===== config.mk =====
export PLATFORM = ihp-sg13g2
export DESIGN_NAME = monitor_end_sim_arb_flat
export DESIGN_NICKNAME = d
export VERILOG_FILES = /design/src/rtl/monitor_end_sim_arb_pkg.sv /design/src/rtl/monitor_end_sim_arb_if.sv /design/src/rtl/monitor_end_sim_arb_wdog.sv /design/src/rtl/monitor_end_sim_arb.sv /design/src/flat_wrapper.sv
export SDC_FILE = /design/constraint.sdc
export NUM_CORES = 1
export LEC_CHECK = 0
export BUFFER_PORTS_ARGS = -buffer_cell sg13g2_buf_2
export CAP_MARGIN = 20
export CORE_MARGIN = 20
export CORE_UTILIZATION = 55
export CTS_CLUSTER_DIAMETER = 30
export DETAILED_ROUTE_END_ITERATION = 7
export PLACE_DENSITY_LB_ADDON = 0.3
export SETUP_SLACK_MARGIN = 0.15
export SYNTH_ARGS = -nofsm -noshare
export SYNTH_HDL_FRONTEND = slang
export SYNTH_HIERARCHICAL = 1
export SYNTH_SLANG_ARGS = --single-unit

===== constraint.sdc =====
create_clock -name pj_clk -period 2 [get_ports pj_clk]
set_input_delay 0.4 -clock pj_clk [delete_from_list [all_inputs] [get_ports pj_clk]]
set_output_delay 0.4 -clock pj_clk [all_outputs]
set_load 0.02 [all_outputs]

===== src/rtl/monitor_end_sim_arb_pkg.sv =====
// rtl/monitor_end_sim_arb_pkg.sv - shared state encoding and width helpers for the end-of-sim arbiter
package monitor_pkg;

    localparam logic [1:0] ST_RUN   = 2'd0;
    localparam logic [1:0] ST_DRAIN = 2'd1;
    localparam logic [1:0] ST_DONE  = 2'd2;

    function automatic int clog2(input int v);
        int r;
        r = 0;
        for (int i = 0; i < 31; i++) begin
            if ((1 << r) < v) r = r + 1;
        end
        return r;
    endfunction

    // Width able to hold 0..v, never narrower than one bit.
    function automatic int cnt_width(input int v);
        return (clog2(v + 1) < 1) ? 1 : clog2(v + 1);
    endfunction

    function automatic int cid_width(input int num_ch);
        return cnt_width(num_ch);
    endfunction

    function automatic int wdog_cause_id(input int num_ch);
        return num_ch;
    endfunction

endpackage


===== src/rtl/monitor_end_sim_arb_if.sv =====
// rtl/monitor_end_sim_arb_if.sv - request and status bundle between monitors and the end-of-sim arbiter
interface monitor_end_sim_arb_if
    import monitor_pkg::*;
#(
    parameter int NUM_CH = 4,
    parameter int CNT_W  = 32
);
    localparam int CID_W = cid_width(NUM_CH);

    logic [NUM_CH-1:0] ch_end_req;
    logic [NUM_CH-1:0] ch_mask;
    logic              inst_complete;
    logic              wdog_en;

    logic              monitor_end_sim;
    logic              end_pending;
    logic              first_cause_vld;
    logic [CID_W-1:0]  first_cause;
    logic [NUM_CH:0]   cause_vec;
    logic [CNT_W-1:0]  end_cycle;
    logic [CNT_W-1:0]  cycle_count;

    modport master (
        output ch_end_req, ch_mask, inst_complete, wdog_en,
        input  monitor_end_sim, end_pending, first_cause_vld, first_cause,
               cause_vec, end_cycle, cycle_count
    );

    modport slave (
        input  ch_end_req, ch_mask, inst_complete, wdog_en,
        output monitor_end_sim, end_pending, first_cause_vld, first_cause,
               cause_vec, end_cycle, cycle_count
    );

endinterface


===== src/rtl/monitor_end_sim_arb_wdog.sv =====
// rtl/monitor_end_sim_arb_wdog.sv - no-progress watchdog counting cycles without a retired instruction
module monitor_wdog #(
    parameter int WDOG_W     = 20,
    parameter int WDOG_LIMIT = 100000
) (
    input  logic pj_clk,
    input  logic reset_l,
    input  logic inst_complete,
    input  logic wdog_en,
    input  logic run,
    output logic wdog_hit
);

    localparam logic [WDOG_W-1:0] LAST = WDOG_W'(WDOG_LIMIT - 1);

    logic [WDOG_W-1:0] wdog_cnt;

    always_ff @(posedge pj_clk or negedge reset_l) begin
        if (!reset_l) begin
            wdog_cnt <= '0;
        end else if (inst_complete || !wdog_en || !run) begin
            wdog_cnt <= '0;
        end else if (wdog_cnt != '1) begin
            wdog_cnt <= wdog_cnt + 1'b1;
        end
    end

    // The limit-th idle cycle is the one observed with LIMIT-1 already counted.
    assign wdog_hit = run & wdog_en & ~inst_complete & (wdog_cnt == LAST);

endmodule


===== src/rtl/monitor_end_sim_arb.sv =====
// rtl/monitor_end_sim_arb.sv - masks monitor end requests, records the first cause, drains, then ends the sim
module monitor_end_sim_arb
    import monitor_pkg::*;
#(
    parameter int NUM_CH       = 4,
    parameter int CNT_W        = 32,
    parameter int DRAIN_CYCLES = 16,
    parameter int WDOG_W       = 20,
    parameter int WDOG_LIMIT   = 100000
) (
    input  logic                  pj_clk,
    input  logic                  reset_l,
    monitor_end_sim_arb_if.slave  bus
);

    localparam int               CID_W   = cid_width(NUM_CH);
    localparam int               DW      = cnt_width(DRAIN_CYCLES);
    localparam logic [CID_W-1:0] WDOG_ID = CID_W'(wdog_cause_id(NUM_CH));
    localparam logic [DW-1:0]    DRAIN_LD = DW'(DRAIN_CYCLES);

    logic [1:0]       state;
    logic [DW-1:0]    drain_cnt;
    logic             run;
    logic             wdog_hit;
    logic [NUM_CH:0]  eff;
    logic [NUM_CH:0]  cause_q;
    logic [CID_W-1:0] cause_sel;
    logic [CID_W-1:0] first_cause_q;
    logic             vld_q;
    logic [CNT_W-1:0] cyc_q;
    logic [CNT_W-1:0] end_cyc_q;

    assign run = (state == ST_RUN);

    monitor_wdog #(
        .WDOG_W     (WDOG_W),
        .WDOG_LIMIT (WDOG_LIMIT)
    ) u_wdog (
        .pj_clk        (pj_clk),
        .reset_l       (reset_l),
        .inst_complete (bus.inst_complete),
        .wdog_en       (bus.wdog_en),
        .run           (run),
        .wdog_hit      (wdog_hit)
    );

    assign eff = {wdog_hit, bus.ch_end_req & ~bus.ch_mask};

    // Descending scan so the lowest active channel is the last assignment;
    // the watchdog id only survives when no external channel is set.
    always_comb begin
        cause_sel = WDOG_ID;
        for (int i = NUM_CH - 1; i >= 0; i--) begin
            if (eff[i]) cause_sel = CID_W'(i);
        end
    end

    always_ff @(posedge pj_clk or negedge reset_l) begin
        if (!reset_l) begin
            state         <= ST_RUN;
            drain_cnt     <= '0;
            cause_q       <= '0;
            first_cause_q <= '0;
            vld_q         <= 1'b0;
            cyc_q         <= '0;
            end_cyc_q     <= '0;
        end else begin
            if (cyc_q != '1) cyc_q <= cyc_q + 1'b1;

            case (state)
                ST_RUN: begin
                    if (|eff) begin
                        first_cause_q <= cause_sel;
                        vld_q         <= 1'b1;
                        end_cyc_q     <= cyc_q;
                        cause_q       <= cause_q | eff;
                        drain_cnt     <= DRAIN_LD;
                        state         <= ST_DRAIN;
                    end
                end
                ST_DRAIN: begin
                    cause_q <= cause_q | eff;
                    if (drain_cnt == '0) begin
                        state <= ST_DONE;
                    end else begin
                        drain_cnt <= drain_cnt - 1'b1;
                    end
                end
                ST_DONE: begin
                end
                default: state <= ST_RUN;
            endcase
        end
    end

    assign bus.monitor_end_sim = (state == ST_DONE);
    assign bus.end_pending     = (state == ST_DRAIN);
    assign bus.first_cause_vld = vld_q;
    assign bus.first_cause     = first_cause_q;
    assign bus.cause_vec       = cause_q;
    assign bus.end_cycle       = end_cyc_q;
    assign bus.cycle_count     = cyc_q;

endmodule


===== src/flat_wrapper.sv =====
// flat-port wrapper written by rule: the top's interface ports become plain ports
module monitor_end_sim_arb_flat import monitor_pkg::*;
#(
    parameter int NUM_CH       = 4,
    parameter int CNT_W        = 32,
    parameter int DRAIN_CYCLES = 16,
    parameter int WDOG_W       = 20,
    parameter int WDOG_LIMIT   = 100000
)
  (pj_clk, reset_l, bus_ch_end_req, bus_ch_mask, bus_inst_complete, bus_wdog_en, bus_monitor_end_sim, bus_end_pending, bus_first_cause_vld, bus_first_cause, bus_cause_vec, bus_end_cycle, bus_cycle_count);
  monitor_end_sim_arb_if #(.NUM_CH(NUM_CH), .CNT_W(CNT_W)) bus_i ();
  input  logic pj_clk;
  input  logic reset_l;
  input wire logic [$bits(bus_i.ch_end_req)-1:0] bus_ch_end_req;
  input wire logic [$bits(bus_i.ch_mask)-1:0] bus_ch_mask;
  input wire logic [$bits(bus_i.inst_complete)-1:0] bus_inst_complete;
  input wire logic [$bits(bus_i.wdog_en)-1:0] bus_wdog_en;
  output wire logic [$bits(bus_i.monitor_end_sim)-1:0] bus_monitor_end_sim;
  output wire logic [$bits(bus_i.end_pending)-1:0] bus_end_pending;
  output wire logic [$bits(bus_i.first_cause_vld)-1:0] bus_first_cause_vld;
  output wire logic [$bits(bus_i.first_cause)-1:0] bus_first_cause;
  output wire logic [$bits(bus_i.cause_vec)-1:0] bus_cause_vec;
  output wire logic [$bits(bus_i.end_cycle)-1:0] bus_end_cycle;
  output wire logic [$bits(bus_i.cycle_count)-1:0] bus_cycle_count;
  assign bus_i.ch_end_req = bus_ch_end_req;
  assign bus_i.ch_mask = bus_ch_mask;
  assign bus_i.inst_complete = bus_inst_complete;
  assign bus_i.wdog_en = bus_wdog_en;
  assign bus_monitor_end_sim = bus_i.monitor_end_sim;
  assign bus_end_pending = bus_i.end_pending;
  assign bus_first_cause_vld = bus_i.first_cause_vld;
  assign bus_first_cause = bus_i.first_cause;
  assign bus_cause_vec = bus_i.cause_vec;
  assign bus_end_cycle = bus_i.end_cycle;
  assign bus_cycle_count = bus_i.cycle_count;
  monitor_end_sim_arb #(.NUM_CH(NUM_CH), .CNT_W(CNT_W), .DRAIN_CYCLES(DRAIN_CYCLES), .WDOG_W(WDOG_W), .WDOG_LIMIT(WDOG_LIMIT)) u_core (.pj_clk(pj_clk), .reset_l(reset_l), .bus(bus_i));
endmodule

Word level (Yosys, flattened, before mapping) --
Index checks and enable logic that the tools add are counted.
Operators by class: add/sub/neg operators 3, equal/unequal tests 8, multiplexer cells 14, bitwise logic cells 8, reduce and logical (&&, ||, !) cells 13
Operators with widths (number):
- 20-bit two-way mux | 2
- 32-bit by 1-bit adder with 32-bit output, second input constant | 1
- 32-bit != test, second input constant | 1
- 20-bit by 1-bit adder with 20-bit output, second input constant | 1
- 20-bit by 17-bit equality test with 1-bit output, second input constant | 1
- 20-bit != test, second input constant | 1
- 5-bit one-hot mux with 2 select lines | 2
- 5-bit two-way mux | 3
- 3-bit two-way mux | 4
- 2-bit one-hot mux with 3 select lines | 1
- 3-bit AND reduction | 2
- 5-bit zero test | 1
- 5-bit bitwise OR | 1
- 5-bit OR reduction | 1
- 5-bit by 1-bit subtractor with 5-bit output, second input constant | 1
- 4-bit bitwise AND | 1
- 2-bit two-way mux | 2
- 2-bit by 1-bit != test with 1-bit output, second input constant | 2
- 4-bit NOT | 1
- 2-bit AND reduction | 2
- 2-bit nonzero test | 2
- 1-bit bitwise AND | 3
- 2-bit by 1-bit equality test with 1-bit output, second input constant | 1
- 2-bit equality test, second input constant | 1
- 5 further kinds | 8
Word-level totals: register bits after elaboration 100, input bits 12, output and inout bits 75

Logic depth before layout (Yosys ltp) --
Gate-level depths: netlist of run 1.
word-level depth 7, gate-level depth with buffers 11, depth with buffers taken out 9

By module --
The synthesis of run 1 kept the hierarchy.
Modules (own cells, without submodules):
- monitor_end_sim_arb | times used 1, cells an instance 276, area an instance 6107.3 sq um, seq. area each 3919.1 sq um
- monitor_wdog | times used 1, cells an instance 110, area an instance 1861.6 sq um, seq. area each 979.8 sq um

Worst setup path after synthesis of run 1 --
No wires, ideal clock.
path type input-to-reg, start point input bus_inst_complete, end point register u_core.end_cyc_q[10] (netlist: u_core/bus.end_cycle[10]), setup time 0.119 ns, arrival 1.553 ns, required time 1.881 ns, setup slack 0.328 ns, stages on the path 9, buffers on the path 2, cell sequence nand3b_1 nand2b_1 nor4_1 nand4_1 nor2_1 o21ai_1 buf_1 buf_1 mux2_1
Between the ends: word-level cells in the longest chain between the ends 5
RTL lines:
- start, declared | line flat_wrapper.sv:16 | input wire logic [$bits(bus_i.inst_complete)-1:0] bus_inst_complete;
- 1-bit NOT | line monitor_end_sim_arb_wdog.sv:29 | assign wdog_hit = run & wdog_en & ~inst_complete & (wdog_cnt == LAST);
- 1-bit bitwise AND (2 in a row) | line monitor_end_sim_arb_wdog.sv:29
- via u_core.wdog_hit | line monitor_end_sim_arb.sv:24 | logic wdog_hit;
- 5-bit OR reduction | line monitor_end_sim_arb.sv:72 | if (|eff) begin
- 2-bit AND reduction (no line)
- end signal, assigned | line monitor_end_sim_arb.sv:75 | end_cyc_q <= cyc_q;
- end, declared | line monitor_end_sim_arb.sv:31 | logic [CNT_W-1:0] end_cyc_q;
The timed path passes the listed nets, and every way through them passes these cells. A chain may end at the register's enable or synchronous reset.

Worst setup path in the final report of run 1 --
start point register u_core.state[1], end point register u_core.end_cyc_q[31] (netlist: u_core/bus.end_cycle[31])
Between the ends: word-level cells in the longest chain between the ends 6
RTL lines:
- start, declared | line monitor_end_sim_arb.sv:21 | logic [1:0] state;
- start signal, assigned | line monitor_end_sim_arb.sv:60 | state <= ST_RUN;
- start signal, assigned | line monitor_end_sim_arb.sv:78 | state <= ST_DRAIN;
- start signal, assigned | line monitor_end_sim_arb.sv:84 | state <= ST_DONE;
- 2-bit zero test | line monitor_end_sim_arb.sv:33 | assign run = (state == ST_RUN);
- via u_core.run | line monitor_end_sim_arb.sv:23 | logic run;
- 1-bit bitwise AND (3 in a row) | line monitor_end_sim_arb_wdog.sv:29
- via u_core.wdog_hit | line monitor_end_sim_arb.sv:24
- 5-bit OR reduction | line monitor_end_sim_arb.sv:72
- 2-bit AND reduction (no line)
The timed path passes the listed nets, and every way through them passes these cells.

==> impl_metrics.py, run 1 <==
metrics = {
    "run_status": {
        "violations": "fanout limit",
        "status": "complete, but fails checks",
    },
    "grt": {
        "grt-ovfl-total": 0,
        "global_route.usage.metal4_pct": 0,
        "grt_util_metal2_pct": 19.36,
        "grt_pass1_vias": 3354,
        "metal3_usage_pct": 11.48,
        "grt_antenna_before_repair": 0,
        "grt_max_degree": 17,
        "grt_pass1_wl_mm": 22.02,
        "grt_busiest_layer": "Metal2",
        "grt_use_total_pct": 7.473,
    },
    "route": {
        "final_antenna_net_count": 0,
        "wl_per_cell_um": 26.51,
        "num_vias": 3149,
        "dr_wl_metal4_um": 106,
        "metal3WireLength_mm": 6.233,
        "wirelength_mm": 13.81,
        "avgViaCountPerCell": 6.044,
        "drc": 0,
        "drtIter0Drc": 143,
        "first_pass_iters": 4,
        "drt-metal2-wl_mm": 7.470,
    },
    "critical_path": {
        "crit_type": "flip-flop to flip-flop",
        "crit_fanout": 8,
        "cp-endpoint": "u_core/bus.end_cycle[31]",
        "reg2reg_slack_ns": 0.33,
        "reg2reg_from": "u_core/state[1]",
        "r2r_end": "u_core/bus.end_cycle[31]",
        "start_kind": "flip-flop",
        "endpoint_kind": "flip-flop",
        "worst_ep_arrival_time_ns": 1.88,
        "r2r_cells": 10,
        "worstPathRequired_ns": 2.22,
        "startpoint": "u_core/state[1]",
    },
    "placement": {
        "place_area_um2": 8901,
        "place_hpwl_mm": 10.84,
        "gp_congestion": 0.5448,
        "dpl.cell_count": 492,
        "port_buffers": 86,
    },
    "sta": {
        "fin_crit_ns": 1.669,
        "drv_slew": 0,
        "skew_ns": 0.003777,
        "fmax_ghz": 0.5993,
        "rsz0062_at_grt": "false",
        "finalSetupViolCount": 0,
        "worstMarginPinSlew_ns": 0.3650,
        "post-route-period-util_pct": 83.44,
        "fin_tns_setup_ns": 0,
        "slew_headroom_pct": 85.44,
        "timing_hold_violations_final": 0,
        "holdWs_ns": 0.2795,
        "fanout_violations": 1,
    },
    "pwr": {
        "power.density_nw_per_um2": 410.3,
        "p_leak_nw": 350.2,
        "vdd_drop_max_uv": 4660,
    },
    "cells_and_area": {
        "fin_util_pct": 66.55,
        "layout.cells.non_filler": 521,
        "layout-drive-gt1-share_pct": 21.69,
        "stdcell_area_um2": 9359,
        "synthToLayoutAreaGrowth_pct": 17.44,
        "diodes": 0,
        "final_cell_mix": "dfrbpq_1 (100), buf_2 (90), mux2_1 (32), inv_1 (28), xnor2_1 (28)",
        "nNetsFinal": 523,
        "mostFrequentLayoutCell": "dfrbpq_1",
    },
    "synth": {
        "yosys_most_used_dff": "dfrbpq_1",
        "synth_nets": 398,
        "synth_cell_types": 26,
        "ys_seq_area_share_pct": 61.48,
        "yosys_register_bits": 100,
        "syn_area_um2": 7969,
        "ys_warn_count": 5,
        "avgSynthCellArea_um2": 20.64,
        "netlist_instances": 386,
    },
    "clocking": {
        "clk_path_buf_depth": 2,
        "path_clk_slew_ns": 0.04,
        "ctsResizeCount": 0,
        "cts_tree": "done",
        "postCtsSetupBuffers": 0,
        "clk_latency_ns": 0.33,
        "htree_num_levels": 4,
        "cts.sinks": 100,
        "root_buffer": "buf_4",
        "cts_buffers": 17,
        "cts_hold_buf": 0,
    },
    "floorplanning": {
        "die_x_um": 160.4,
        "fp.dieH_um": 160.4,
        "die_area_um2": 25720,
        "nWellTaps": 0,
        "io-pin-count": 87,
        "rows": 31,
        "core_um2": 14060,
        "initial_core_util_pct": 56.67,
    },
    "flow_run": {
        "cap_viol_max_count": 0,
    },
    "worst_hold_path": {
        "hold_path.class": "flip-flop to flip-flop",
    },
}
==> worst min path at each step <==
stage | start | endpoint | slack (ns) | cells after the start
floorplan | u_core/drain_cnt[4] | u_core/drain_cnt[4] | 0.28 | 1
global placement | u_core/bus.cause_vec[3] | u_core/bus.cause_vec[3] | 0.27 | 2
detailed placement | u_core/bus.cause_vec[0] | u_core/bus.cause_vec[0] | 0.27 | 2
CTS | u_core/bus.cause_vec[0] | u_core/bus.cause_vec[0] | 0.28 | 2
global route | reset_l | u_core/bus.cycle_count[17] | 0.30 | 1
finish | u_core/bus.cause_vec[0] | u_core/bus.cause_vec[0] | 0.28 | 2
==> power breakdown <==
part | switching, W | internal [W]
Clock | 0.000495 | 0.000621
Sequential | 0.00000000122 | 0.00268
Combinational | 0.0000330 | 0.0000138
==> sequential cells by signal (all words and copies together), names as in the netlist <==
| name | cells |
|---|---|
| u_core/bus.cause_vec | 5 |
| u_core/bus.cycle_count | 32 |
| u_core/bus.end_cycle | 32 |
| u_core/bus.first_cause | 3 |
| u_core/bus.first_cause_vld | 1 |
| u_core/drain_cnt | 5 |
| u_core/state | 2 |
| u_core/u_wdog/wdog_cnt | 20 |
==> per-layer routing <==
layer / vias to the layer above / share of wire (%)
Metal4: 0 / 0.77
Metal1: 1691 / -
Metal5: - / 0
Metal2: 1423 / 54
Metal3: 35 / 45
==> area by class of cell <==
cell class,count,area [um2]
clock buffers,17,391.9
clock inverters,12,65.32
fillers,658,4703
inverters,16,87.09
multi-input cells,260,2910
flip-flops and latches,100,4899
repair buffers,116,1005
==> logic make-up after synthesis <==
group	after synthesis	share of synthesized area [%]
AOI/OAI and AO/OA	45	5.305
xor gates and xnor gates	33	6.011
buffers and inverters	26	2.004
DFF	100	61.48
muxes	32	7.286
and+or+nand+nor	150	17.92
==> synthesized netlist by cell type, drive strengths merged (5+ instances only) <==
cell type / n / share of area (%)
nand2: 23 / 2.1
nand2b: 9 / 1.0
and4: 8 / 1.5
buf: 10 / 0.91
and2: 6 / 0.68
inv: 16 / 1.1
nand3: 23 / 2.6
a21oi: 22 / 2.5
or2: 6 / 0.68
mux2: 32 / 7.3
xnor2: 28 / 5.1
xor2: 5 / 0.91
nand4: 19 / 2.6
nor2: 28 / 2.6
dfrbpq: 100 / 61
nor4: 9 / 1.6
o21ai: 19 / 2.2
nor3: 11 / 1.3
==> critical path, stage by stage, from the launching register on <==
cell and delay, ns:
dfrbpq_1 0.21, nor2_1 0.12, nand3b_1 0.12, nand2b_1 0.10, nor4_1 0.14, nand4_1 0.14, nor2_1 0.10, o21ai_1 0.11
buf_2 0.14, buf_1 0.19, mux2_1 0.18
==> metrics by stage <==
step | power [W] | worst slack (ns)
3_5_place_dp | 0.002755 | 0.2077
5_1_grt | 0.003928 | 0.1698
6_report | 0.003840 | 0.3313
2_1_floorplan | 0.002715 | 0.3282
4_1_cts | 0.003861 | 0.3167
3_3_place_gp | 0.002753 | 0.2417
(Power assumes the default switching activity.)
==> run 2, diff against run 1 <==
==> constraint.sdc (replaced) <==
create_clock -name pj_clk -period 1.54 [get_ports pj_clk]
set_input_delay 0.308 -clock pj_clk [delete_from_list [all_inputs] [get_ports pj_clk]]
set_output_delay 0.308 -clock pj_clk [all_outputs]
set_load 0.02 [all_outputs]
==> run 2 against run 1 <==
Compared with the run above: via count is 8.3% higher; flip-flop and latch count stayed put; fmax rose by 13%; cell count is 8.3% higher; the run still ends with fanout limit unresolved.
==> impl_metrics.py, run 2 (synthesis gave the netlist of run 1 again) <==
metrics = {
    "cells_and_area": {
        "synthToLayoutAreaGrowth_pct": 25.34,
        "mostFrequentLayoutCell": "buf_2",
        "layout.cells.non_filler": 564,
        "stdcell_area_um2": 9988,
        "nNetsFinal": 566,
        "layout-drive-gt1-share_pct": 25.89,
        "diodes": 0,
        "final_cell_mix": "buf_2 (93), dfrbpq_1 (92), buf_1 (53), mux2_1 (32)",
    },
    "worst_hold_path": {
        "hold_path.class": "input pin to flip-flop",
        "holdCritStartpoint": "bus_ch_end_req[3]",
        "hold_depth": 3,
    },
    "critical_path": {
        "worst_ep_arrival_time_ns": 1.67,
        "crit_type": "flip-flop to flip-flop",
        "endpoint_kind": "flip-flop",
        "r2r_cells": 10,
        "start_kind": "flip-flop",
        "startpoint": "u_core/state[0]",
        "reg2reg_from": "u_core/state[0]",
        "worstPathRequired_ns": 1.74,
        "crit_fanout": 8,
    },
    "clocking": {
        "clk_path_buf_depth": 2,
        "root_buffer": "buf_4",
        "cts.sinks": 100,
        "path_clk_slew_ns": 0.04,
        "cts_buffers": 17,
        "clk_latency_ns": 0.34,
        "cts_tree": "done",
        "htree_num_levels": 4,
    },
    "grt": {
        "grt-ovfl-total": 0,
        "grt_pass1_wl_mm": 23.01,
        "grt_antenna_before_repair": 0,
        "grt_max_degree": 17,
        "grt_use_total_pct": 7.818,
        "grt_pass1_vias": 3514,
    },
    "pwr": {
        "vdd_drop_max_uv": 9866,
        "power.density_nw_per_um2": 498.9,
        "p_leak_nw": 322.6,
    },
    "sta": {
        "fin_tns_setup_ns": 0,
        "rsz0062_at_grt": "true",
        "slew_headroom_pct": 90.09,
        "finalSetupViolCount": 0,
        "worstMarginPinSlew_ns": 0.2484,
        "fin_crit_ns": 1.476,
        "skew_ns": 0.004295,
        "timing_hold_violations_final": 0,
        "post-route-period-util_pct": 95.85,
        "drv_slew": 0,
        "fanout_violations": 1,
        "fmax_ghz": 0.6775,
    },
    "placement": {
        "gp_congestion": 0.5544,
        "place_area_um2": 9150,
        "place_hpwl_mm": 11.08,
        "dpl.cell_count": 515,
        "port_buffers": 86,
    },
    "floorplanning": {
        "die_area_um2": 25720,
        "core_um2": 14060,
        "io-pin-count": 87,
        "nWellTaps": 0,
        "fp.dieH_um": 160.4,
        "initial_core_util_pct": 56.67,
        "rows": 31,
        "die_x_um": 160.4,
    },
    "flow_run": {
        "cap_viol_max_count": 0,
    },
    "route": {
        "avgViaCountPerCell": 6.046,
        "dr_wl_metal4_um": 220,
        "final_antenna_net_count": 0,
        "num_vias": 3410,
        "wirelength_mm": 14.76,
        "wl_per_cell_um": 26.18,
        "first_pass_iters": 4,
        "metal3WireLength_mm": 6.569,
        "drtIter0Drc": 170,
        "drt-metal2-wl_mm": 7.973,
        "drc": 0,
    },
    "run_status": {
        "status": "complete, but fails checks",
        "violations": "fanout limit",
    },
}
## run 2: metal layers
layer / up-vias / share of wire (%) / global-route usage [%]
Metal5: - / 0 / 0
Metal4: 0 / 1.5 / 0.05294
Metal3: 53 / 44 / 12.38
Metal2: 1564 / 54 / 19.71
Metal1: 1793 / - / -
## run 2: worst max-delay path, stage by stage, from the launching register on
cell	delay [ns]
dfrbpq_2	0.19
nor2_2	0.08
nand3b_1	0.12
nand2b_1	0.12
nor4_2	0.11
nand4_1	0.13
nor2_2	0.08
o21ai_1	0.15
buf_4	0.15
buf_16	0.09
o21ai_1	0.11
## run 2: area by class of cell
type | instances | area, um2
multi-input combinational | 260 | 2967
sequential | 100 | 4913
clock buffer | 17 | 391.9
clock inverter | 12 | 65.32
inverter | 16 | 87.09
timing repair buffer | 159 | 1564
fill | 617 | 4073
## run 2: power breakdown
part           internal, W  total [W]   switching, W
logic            0.0000192  0.0000627      0.0000435
clock network     0.000808    0.00144       0.000634
registers          0.00348    0.00348  0.00000000173
total              0.00430    0.00498       0.000678
## run 2: stage by stage
stage	total power [W]	hold WS, ns	setup slack [ns]	utilization, %
floorplan	0.003526	0.2836	0.1447	-
global placement	0.003577	0.2700	0.001394	65.07
detailed placement	0.003578	0.2733	-0.05302	65.07
CTS	0.005005	0.1962	0.06642	70.30
global route	0.005112	0.1888	-0.02538	71.03
finish	0.004983	0.2107	0.06394	71.03
## run 2: worst paths after layout
check	end	slack (ns)
worst max-delay path	u_core/bus.end_cycle[23]	0.06
worst min-delay path	u_core/bus.cause_vec[3]	0.21
worst max register to register	u_core/bus.end_cycle[23]	0.06
worst min register to register	u_core/bus.cause_vec[1]	0.28
max in group asynchronous	u_core/bus.cause_vec[1]	0.84
min in group asynchronous	u_core/bus.end_cycle[16]	0.32
## run 2: what timing repair did
item,CTS,global route
pin swaps,6,8
setup buffers,14,6
resized for setup,14,14
hold buffers,0,0
endpoints found under the setup margin,54,62
==> run 3, diff against run 2 <==
--- a/config.mk
+++ b/config.mk
@@ -12,8 +12,6 @@
 export CTS_CLUSTER_DIAMETER = 30
 export DETAILED_ROUTE_END_ITERATION = 7
 export PLACE_DENSITY_LB_ADDON = 0.3
-export SETUP_SLACK_MARGIN = 0.15
 export SYNTH_ARGS = -nofsm -noshare
 export SYNTH_HDL_FRONTEND = slang
-export SYNTH_HIERARCHICAL = 1
 export SYNTH_SLANG_ARGS = --single-unit
==> constraint.sdc (replaced) <==
create_clock -name pj_clk -period 1.54 [get_ports pj_clk]
set_input_delay 0.231 -clock pj_clk [delete_from_list [all_inputs] [get_ports pj_clk]]
set_output_delay 0.231 -clock pj_clk [all_outputs]
set_load 0.02 [all_outputs]
==> run 3 against run 2 <==
Compared with the run above: first-iteration DRC count down 2.9%; critical path depth down 3; register-to-register slack better by 0.05 ns; combinational power up 3%; the flow still finishes with violations (fanout limit).
==> impl_metrics.py, run 3 <==
metrics = {
    "run_status": {
        "status": "complete, but fails checks",
        "violations": "fanout limit",
    },
    "sta": {
        "drv_slew": 0,
        "finalSetupViolCount": 0,
        "fmax_ghz": 0.7013,
        "fanout_violations": 1,
        "post-route-period-util_pct": 92.59,
        "skew_ns": 0.006278,
        "fin_crit_ns": 1.426,
        "rsz0062_at_grt": "false",
        "timing_hold_violations_final": 0,
        "worstMarginPinSlew_ns": 0.2901,
        "fin_tns_setup_ns": 0,
        "slew_headroom_pct": 88.43,
    },
    "placement": {
        "dpl.cell_count": 533,
        "place_hpwl_mm": 11.60,
        "gp_congestion": 0.5412,
        "place_area_um2": 9290,
        "port_buffers": 86,
    },
    "clocking": {
        "postCtsSetupBuffers": 0,
        "clk_latency_ns": 0.34,
        "cts.sinks": 100,
        "ctsResizeCount": 0,
        "cts_tree": "done",
        "htree_num_levels": 4,
        "cts_buffers": 17,
        "root_buffer": "buf_4",
        "cts_hold_buf": 0,
        "path_clk_slew_ns": 0.04,
        "clk_path_buf_depth": 2,
    },
    "pwr": {
        "p_switching_w": 0.0006688,
        "power.internal_w": 0.004304,
        "seq_power_share_pct": 69.9,
        "finalPower_w": 0.004973,
        "sw_frac_of_total_pct": 13.45,
        "vdd_drop_max_uv": 7941,
        "power_frac_comb_pct": 1.3,
        "p_leak_nw": 346.7,
        "power.density_nw_per_um2": 510.3,
        "p_clk_share_pct": 28.8,
    },
    "synth": {
        "yosysTopAreaCell": "dfrbpq_1",
        "synthMuxAreaShare_pct": 7.924,
        "synth_nets": 416,
        "syn_area_um2": 8243,
        "synth_xor_area_share_pct": 4.402,
        "synth_comb_area_leader": "simple AND/OR/NAND/NOR gates",
        "ys_warn_count": 1,
        "avgSynthCellArea_um2": 20.40,
        "yosys_register_bits": 100,
        "yosysMostFrequentCell": "dfrbpq_1",
        "netlist_instances": 404,
        "netlist_top_cells_area": "dfrbpq_1 (59%), mux2_1 (7.9%), xnor2_1 (3.2%)",
        "ys_seq_area_share_pct": 59.43,
        "synth.top_cell.area_share_pct": 59.43,
        "synth_cell_types": 34,
        "synth-simple-area-share_pct": 19.22,
        "synth_commonest_cells": "dfrbpq_1 (100), mux2_1 (36), nor2_1 (28), nand3_1 (22), a21oi_1 (21)",
        "yosys_most_used_dff": "dfrbpq_1",
        "synth-compound-area-share_pct": 5.282,
    },
    "grt": {
        "grt_pass1_vias": 3538,
        "grt_pass1_wl_mm": 23.03,
        "grt-ovfl-total": 0,
        "grt_max_degree": 17,
        "grt_use_total_pct": 7.650,
        "grt_antenna_before_repair": 0,
    },
    "cells_and_area": {
        "final_cell_mix": "dfrbpq_1 (100), buf_2 (87), buf_1 (50), mux2_1 (36), inv_1 (31)",
        "layout.cells.non_filler": 562,
        "layout-drive-gt1-share_pct": 20.82,
        "fill_cells": 642,
        "mostFrequentLayoutCell": "dfrbpq_1",
        "synthToLayoutAreaGrowth_pct": 18.25,
        "stdcell_area_um2": 9747,
        "diodes": 0,
        "nNetsFinal": 564,
    },
    "floorplanning": {
        "die_area_um2": 26380,
        "initial_core_util_pct": 57.70,
        "fp.dieH_um": 162.4,
        "rows": 31,
        "nWellTaps": 0,
        "die_x_um": 162.4,
        "io-pin-count": 87,
        "core_um2": 14290,
    },
    "route": {
        "drtIter0Drc": 165,
        "first_pass_iters": 4,
        "wl_per_cell_um": 26.27,
        "final_antenna_net_count": 0,
        "avgViaCountPerCell": 6.169,
        "wirelength_mm": 14.76,
        "drc": 0,
        "num_vias": 3467,
    },
    "critical_path": {
        "start_kind": "flip-flop",
        "worst_ep_arrival_time_ns": 1.63,
        "worstPathRequired_ns": 1.75,
        "endpoint_kind": "flip-flop",
        "crit_type": "flip-flop to flip-flop",
        "crit_fanout": 8,
    },
    "flow_run": {
        "cap_viol_max_count": 0,
    },
    "worst_hold_path": {
        "hold_path.class": "input pin to flip-flop",
    },
}
## run 3: cell types whose count changed after synthesis, moves of 3 or more
cell,before,now
xnor2_1,28,18
nand4_1,19,10
nand2b_1,9,15
nor3_1,11,17
buf_1,10,6
mux2_1,32,36
nand2_1,23,19
nor2b_1,1,5
nor4_1,6,10
inv_1,16,19
or4_1,0,3
## run 3: through the flow
stage | hold WS (ns) | utilization (%) | setup WS, ns
2_1_floorplan | 0.2735 | - | 0.2242
3_3_place_gp | 0.2698 | 65.02 | 0.1896
3_5_place_dp | 0.2726 | 65.02 | 0.1292
4_1_cts | 0.09264 | 68.22 | 0.1162
5_1_grt | 0.09639 | 68.22 | 0.008040
6_report | 0.1108 | 68.22 | 0.1142
## run 3: cell type report
type | count | area (um2) | share of cell area (%)
Sequential cell | 100 | 4899 | 50.26
Clock inverter | 12 | 65.32 | 0.6701
Clock buffer | 17 | 391.9 | 4.021
Timing Repair Buffer | 142 | 1252 | 12.84
Multi-Input combinational cell | 272 | 3035 | 31.14
Inverter | 19 | 103.4 | 1.061
## run 3: worst paths after layout
check                      depth (start not counted)                  startpoint                          to  slack [ns]
hold / removal                                     3           bus_ch_end_req[2]     u_core.bus.cause_vec[2]        0.11
setup / recovery                                   7  u_core.bus.cycle_count[14]   u_core.bus.cycle_count[9]        0.11
max in group asynchronous                          3                     reset_l  u_core.u_wdog.wdog_cnt[19]        0.90
min in group asynchronous                          2                     reset_l    u_core.bus.end_cycle[26]        0.27
setup reg to reg                                   7  u_core.bus.cycle_count[14]   u_core.bus.cycle_count[9]        0.11
hold reg to reg                                    1     u_core.bus.cause_vec[4]     u_core.bus.cause_vec[4]        0.28
## run 3: worst max-delay path, stage by stage (launching register included)
cell,delay (ns)
dfrbpq_1,0.24
and3_1,0.20
nand3_1,0.09
buf_1,0.16
nor4_2,0.24
buf_2,0.17
nand3b_1,0.10
xnor2_1,0.10
## run 3: power by group through the flow
stage / Combinational [W] / Sequential, W / Clock, W
3_5_place_dp: 0.0000646 / 0.00352 / 0
5_1_grt: 0.0000701 / 0.00347 / 0.00157
2_1_floorplan: 0.00000725 / 0.00352 / 0
4_1_cts: 0.0000649 / 0.00348 / 0.00146
6_report: 0.0000644 / 0.00348 / 0.00143
3_3_place_gp: 0.0000620 / 0.00352 / 0
## run 3: routing by layer
| layer | vias to the layer above | track usage (%) | wire length (um) |
|---|---|---|---|
| Metal1 | 1811 | - | - |
| Metal2 | 1582 | 19.32 | 7580 |
| Metal3 | 74 | 12.08 | 6709 |
| Metal4 | 0 | 0.06955 | 472 |
| Metal5 | - | 0 | 0 |
## run 3: cell families (layout without fill, tap and decap cells)
kind of cell,Yosys count,count (layout)
simple gates,165,165
flops,100,100
compound gates,46,46
mux,36,36
buf+inv,32,190
xor+xnor,25,25
